[src/rtl/debounce_pkg.sv]
// debounce_pkg: shared state encoding and default constants for button_debouncer
package debounce_pkg;
    typedef enum logic [1:0] {
        STABLE_LOW  = 2'd0,
        PEND_HIGH   = 2'd1,
        STABLE_HIGH = 2'd2,
        PEND_LOW    = 2'd3
    } state_t;
    localparam int DEFAULT_SYNC_STAGES = 2;
    localparam int DEFAULT_DEBOUNCE_CYCLES = 1000000;
endpackage

[src/rtl/bit_synchronizer.sv]
// bit_synchronizer: plain shift-register synchronizer for one asynchronous bit
module bit_synchronizer #(
    parameter int STAGES = 2
) (
    input  logic clk,
    input  logic reset,
    input  logic d,
    output logic q
);
    logic [STAGES-1:0] sr;
    always_ff @(posedge clk)
        if (reset) sr <= '0;
        else sr <= {sr[STAGES-2:0], d};
    assign q = sr[STAGES-1];
endmodule

[src/rtl/button_debouncer.sv]
// button_debouncer: synchronizer plus stability-counter FSM turning a bouncing button into a clean level
// Optional long_press output is built when DEBOUNCE_LONG_PRESS_EN is defined.
module button_debouncer
    import debounce_pkg::*;
#(
    parameter int SYNC_STAGES = DEFAULT_SYNC_STAGES,
    parameter int DEBOUNCE_CYCLES = DEFAULT_DEBOUNCE_CYCLES
`ifdef DEBOUNCE_LONG_PRESS_EN
    , parameter int LONG_PRESS_CYCLES = 100000000
`endif
) (
    input  logic clk,
    input  logic reset,
    input  logic btn_in,
    output logic btn_clean,
    output logic busy
`ifdef DEBOUNCE_LONG_PRESS_EN
    , output logic long_press
`endif
);
    localparam int CNT_W = $clog2(DEBOUNCE_CYCLES + 1);
    localparam logic [CNT_W-1:0] CNT_MAX = CNT_W'(DEBOUNCE_CYCLES);
    logic btn_sync;
    state_t state, state_nxt;
    logic [CNT_W-1:0] cnt, cnt_nxt;
    bit_synchronizer #(.STAGES(SYNC_STAGES)) u_sync (
        .clk   (clk),
        .reset (reset),
        .d     (btn_in),
        .q     (btn_sync)
    );
    // Any reversal while pending drops back to the old stable state, so the next attempt restarts from 1.
    always_comb begin
        state_nxt = state;
        cnt_nxt = cnt;
        case (state)
            STABLE_LOW: if (btn_sync) begin
                state_nxt = PEND_HIGH;
                cnt_nxt = CNT_W'(1);
            end
            PEND_HIGH: if (!btn_sync) begin
                state_nxt = STABLE_LOW;
                cnt_nxt = '0;
            end else if (cnt == CNT_MAX) begin
                state_nxt = STABLE_HIGH;
                cnt_nxt = '0;
            end else cnt_nxt = cnt + CNT_W'(1);
            STABLE_HIGH: if (!btn_sync) begin
                state_nxt = PEND_LOW;
                cnt_nxt = CNT_W'(1);
            end
            PEND_LOW: if (btn_sync) begin
                state_nxt = STABLE_HIGH;
                cnt_nxt = '0;
            end else if (cnt == CNT_MAX) begin
                state_nxt = STABLE_LOW;
                cnt_nxt = '0;
            end else cnt_nxt = cnt + CNT_W'(1);
            default: begin
                state_nxt = STABLE_LOW;
                cnt_nxt = '0;
            end
        endcase
    end
    always_ff @(posedge clk)
        if (reset) begin
            state <= STABLE_LOW;
            cnt <= '0;
            btn_clean <= 1'b0;
            busy <= 1'b0;
        end else begin
            state <= state_nxt;
            cnt <= cnt_nxt;
            btn_clean <= state_nxt == STABLE_HIGH || state_nxt == PEND_LOW;
            busy <= state_nxt == PEND_HIGH || state_nxt == PEND_LOW;
        end
`ifdef DEBOUNCE_LONG_PRESS_EN
    localparam int HOLD_W = $clog2(LONG_PRESS_CYCLES + 1);
    localparam logic [HOLD_W-1:0] HOLD_MAX = HOLD_W'(LONG_PRESS_CYCLES);
    logic [HOLD_W-1:0] hold_cnt, hold_nxt;
    assign hold_nxt = state != STABLE_HIGH ? '0 : hold_cnt == HOLD_MAX ? hold_cnt : hold_cnt + HOLD_W'(1);
    // Looking at state_nxt lets long_press drop on the same edge the FSM enters PEND_LOW.
    always_ff @(posedge clk)
        if (reset) begin
            hold_cnt <= '0;
            long_press <= 1'b0;
        end else begin
            hold_cnt <= hold_nxt;
            long_press <= state_nxt == STABLE_HIGH && hold_nxt == HOLD_MAX;
        end
`endif
endmodule

[config.mk]
export PLATFORM = asap7
export DESIGN_NAME = button_debouncer
export DESIGN_NICKNAME = d
export VERILOG_FILES = /design/src/rtl/debounce_pkg.sv /design/src/rtl/bit_synchronizer.sv /design/src/rtl/button_debouncer.sv
export SDC_FILE = /design/constraint.sdc
export NUM_CORES = 1
export LEC_CHECK = 0
export BUFFER_PORTS_ARGS = -buffer_cell BUFx4_ASAP7_75t_R
export CAP_MARGIN = 10
export CORE_MARGIN = 3
export CORE_UTILIZATION = 50
export CORNER = TC
export CTS_BUF_LIST = BUFx4_ASAP7_75t_R BUFx8_ASAP7_75t_R
export DETAILED_ROUTE_END_ITERATION = 7
export PLACE_DENSITY = 0.69
export SLEW_MARGIN = 20
export SYNTH_ARGS = -nofsm -noshare
export SYNTH_HDL_FRONTEND = slang
export SYNTH_HIERARCHICAL = 1
export SYNTH_MINIMUM_KEEP_SIZE = 0
export SYNTH_SLANG_ARGS = --single-unit
[constraint.sdc]
# times in ps, capacitances in fF
create_clock -name clk -period 390 [get_ports clk]
set_input_delay 78 -clock clk [delete_from_list [all_inputs] [get_ports clk]]
set_output_delay 78 -clock clk [all_outputs]
set_load 3 [all_outputs]
### Word-level counts from Yosys, hierarchy flattened

Index checks and enable logic that the tools add are counted.

| cells by class | value |
|---|---|
| add/sub/neg operators | 1 |
| multipliers | 0 |
| div/mod/pow operators | 0 |
| $lt $le $gt $ge | 0 |
| eq/ne operators | 9 |
| shifts and indexed selects | 0 |
| muxes and demuxes | 13 |
| bitwise gates (word level) | 0 |
| reduce and logical (&&, ||, !) cells | 4 |

Operator list:

| kind | number |
|---|---|
| $mux 20 | 5 |
| $pmux 20 s4 | 1 |
| $add 20x1->20 const B | 1 |
| $eq 20x20->1 const B | 1 |
| $mux 2 | 6 |
| $eq 2x2->1 const B | 4 |
| $pmux 2 s4 | 1 |
| $eq 2x1->1 const B | 2 |
| $logic_not 2->1 | 1 |
| $logic_or 1x1->1 | 2 |
| $ne 2x1->1 const B | 1 |
| $ne 2x2->1 const B | 1 |
| $reduce_and 2->1 | 1 |

| storage, ports and cells | value |
|---|---|
| bits in registers | 26 |
| latch bits | 0 |
| memory bits (writable) | 0 |
| bits in read-only memories | 0 |
| bits of input ports | 3 |
| output and inout bits | 2 |
| word-level logic and storage cells | 32 |
| memories | 0 |

### Depth between registers and ports, before layout

| logic depth | value |
|---|---|
| depth in word-level cells | 6 |
| depth in mapped cells | 7 |
| gate-level depth less buffers | 6 |

### Hierarchy

Netlist, hierarchy kept.

Modules (own cells, without submodules):

| module | times used | cells an instance | area each (um^2) | sequential area each (um^2) |
|---|---|---|---|---|
| button_debouncer | 1 | 152 | 18.867 | 6.415 |
| bit_synchronizer | 1 | 6 | 0.919 | 0.583 |

### Worst setup path after synthesis

OpenSTA, ideal clock, no wires.

| path | value |
|---|---|
| kind | register to register |
| start point | register cnt[0] |
| end point | register cnt[12] |
| setup time | 20.4 ps |
| data arrival time | 266.7 ps |
| required time | 369.6 ps |
| path slack | 102.9 ps |
| cell stages (with the launch flop) | 6 |
| buffers on the path | 0 |
| period minus slack after synthesis | 287.1 ps |
| cells stage by stage | DFFHQNx1 -> OR4x2 -> OR3x1 -> OR5x1 -> XOR2x2 -> AND3x1 |

| on the way | value |
|---|---|
| word-level cells in the longest chain between the ends | 4 |
| elaborated cells between the ends (all ways) | 6 |
| classes of those cells | 1 x add/sub; 1 x eq/ne; 4 x mux |

Ends and longest elaborated chain:

| what | line | source |
|---|---|---|
| start, declared | button_debouncer.sv:25 | `logic [CNT_W-1:0] cnt, cnt_nxt;` |
| start signal, assigned | button_debouncer.sv:73 | `cnt <= cnt_nxt;` |
| $add 20x1->20 or $eq 20x20->1 (tied branches) | - |  |
| $mux 20 * | button_debouncer.sv:44, button_debouncer.sv:55 |  |
| $mux 20 (on tied branches) | button_debouncer.sv:52, button_debouncer.sv:41 |  |
| $pmux 20 s4 * | button_debouncer.sv:36 | `case (state)` |

Mark *: on every way between the ends. The rest lies on a longest branch, timed or not.
A chain may end at the register's enable or synchronous reset.

### Worst setup path in the final report

| path | value |
|---|---|
| start point | register cnt[0] |
| end point | register cnt[17] |

The elaborated chain is that of the path after synthesis.

==> results.ini <==
[die]
start_util_pct=53.2
core_sq_um=37.2
rows=22
fp.dieArea_sq_um=151
io_pins=5
die_h_um=12.3
fp.dieW_um=12.3

[placed_design]
gp_congestion=0.456
post-place-ws_ps=63.4
hpwlAfterDp_um=271
io_buffers=4

[synth]
synth_seq_area_share_pct=35.4
synth_nets=161
yosysTopAreaCell=DFFHQNx1
synth_area_leaders=DFFHQNx1 (35%), AND3x1 (5.7%), OR3x1 (5.3%)
yosys_warnings=33
yosysUniqueCellTypes=31
syn-mean-instance-area_sq_um=0.125
synthCells=158
synth_seq_cells=24
synth_area_sq_um=19.8
synth_top_area_share_pct=35.4

[clock_network]
root_buffer=BUFx4
postCtsHoldBufs=0
cts_setup_buffers=0
cts_buffers=3
ctsLongestPathBuffers=2
cts_tree=done
clock_latency_ps=54
clkTransAtPathRegs_ps=26
clock_sinks=24
cts_resized=0
htreeDepth=1

[routing]
vias=1420
firstDrtPassIters=4
routed_wl_um=359
ant_nets=0
first_iter_violations=52
vias_per_cell=6.96
avgRoutedWirePerCell_um=1.76
drcViolationCount=0

[sta]
worst_slack_ps=62.6
period_needed_ps=327
setup_tns_ps=0
slew_headroom_pct=64.3
fmax_mhz=3050
finalCritPeriodShare_pct=84.0
rsz0062_at_grt=no
finalSetupViolations=0
drv_slew=0
finClkSkew_ps=3.05
hold_violations=0
tightest_slew_ps=114

[critical_path]
critical_path.startpoint=cnt[0]
end_kind=flop
r2r-start=cnt[0]
crit_path_cell_trace=INVx1, OR4x1, OR5x1, OA211x2, AO32x1
critPathMaxFanout=17
crit_type=reg -> reg
worstPathRequired_ps=441
cp_top_family=simple AND/OR/NAND/NOR gates
start_kind=flop
slowest_stage=OR5x1
cp.buffers_inverters=1
max_stage_delay_ps=90
arrival_ps=379

[global_routing]
grt_max_degree=18
first_global_vias=1259
grt_usage_pct=2.83
gr-total-overflow=0
grt_pass1_wl_um=571

[layout]
area.growth.synth_to_final_pct=8.48
antenna_cells=0
layout-drive-gt1-share_pct=22.5
fin_nets=164
final_cell_mix=DFFHQNx1 (24), INVx1 (20), AND3x1 (13)
final_common_cell=DFFHQNx1

[run]
drv_cap=0

[power]
p_per_area_mw_per_mm2=5870
ir_drop_v=0.00212
power.leakage_nw=19.0

[min_path]
hp-class=in -> reg
worst_hold_startpoint=reset

[status]
status=complete, no violations

[flip-flops by register name, indices dropped and copies added, names as in the netlist]
signal     cells
u_sync/sr      2
cnt           20
btn_clean      1
busy           1
[power breakdown]
| part | internal (mW) | switching (mW) | leakage, nW |
|---|---|---|---|
| Sequential | 0.0728 | 0.000608 | 5.27 |
| Clock | 0.0226 | 0.0227 | 0.597 |
| Combinational | 0.00274 | 0.00441 | 13.2 |
[layer usage]
layer  up-vias  routed length, um  GRT usage, %
M5           0                  7         0.618
M6           0                  0             0
M7           -                  0             0
M3          82                180          5.85
M2         762                139          6.17
M1         567                  -             -
M4           9                 31         0.925
[synthesized netlist by cell type, drive strengths merged]
master	n
AND2	9
DFFHQN	24
AO211	1
OR5	2
BUF	8
AND3	13
AO221	1
OR3	12
OA21	1
OA211	3
NOR3	1
XNOR2	6
XOR2	3
OAI21	2
OR4	12
NAND3	2
OR2	1
AO32	4
NAND2	4
AND4	7
NOR2	10
AND5	6
AOI21	1
INV	21
AO21	4
[final cells by class]
type	count	area, sq um
Sequential cell	24	7.00
Fill cell	192	15.7
Multi-Input combinational cell	105	11.2
Timing Repair Buffer	6	0.583
Tap cell	44	1.28
Inverter	21	0.933
Clock buffer	4	0.481
[stage by stage]
step	hold WS (ps)	instances	utilization, %	cell area, sq um	power, mW
floorplan	47.7	158	-	19.8	0.0821
global placement	49.4	200	56.4	21.0	0.0836
detailed placement	50.3	200	56.4	21.0	0.0837
CTS	45.2	204	57.7	21.5	0.126
global route	44.8	204	57.7	21.5	0.129
finish	44.8	204	57.7	21.5	0.126
[kinds of logic after synthesis]
group                  Yosys count  synth area share (%)
flip-flops                      24                  35.4
AND/OR/NAND/NOR                 79                  39.1
AO/OA/AOI/OAI                   17                  10.1
buffers and inverters           29                  8.11
XOR/XNOR                         9                  7.37
[final timing paths]
check / end / slack (ps) / cells past startpoint
setup / recovery: cnt[17] / 63 / 5
hold / removal: btn_clean / 45 / 2
setup reg to reg: cnt[17] / 63 / 5
hold reg to reg: u_sync/sr[1] / 50 / 1
Note: power is estimated with default switching activity, not from simulation.
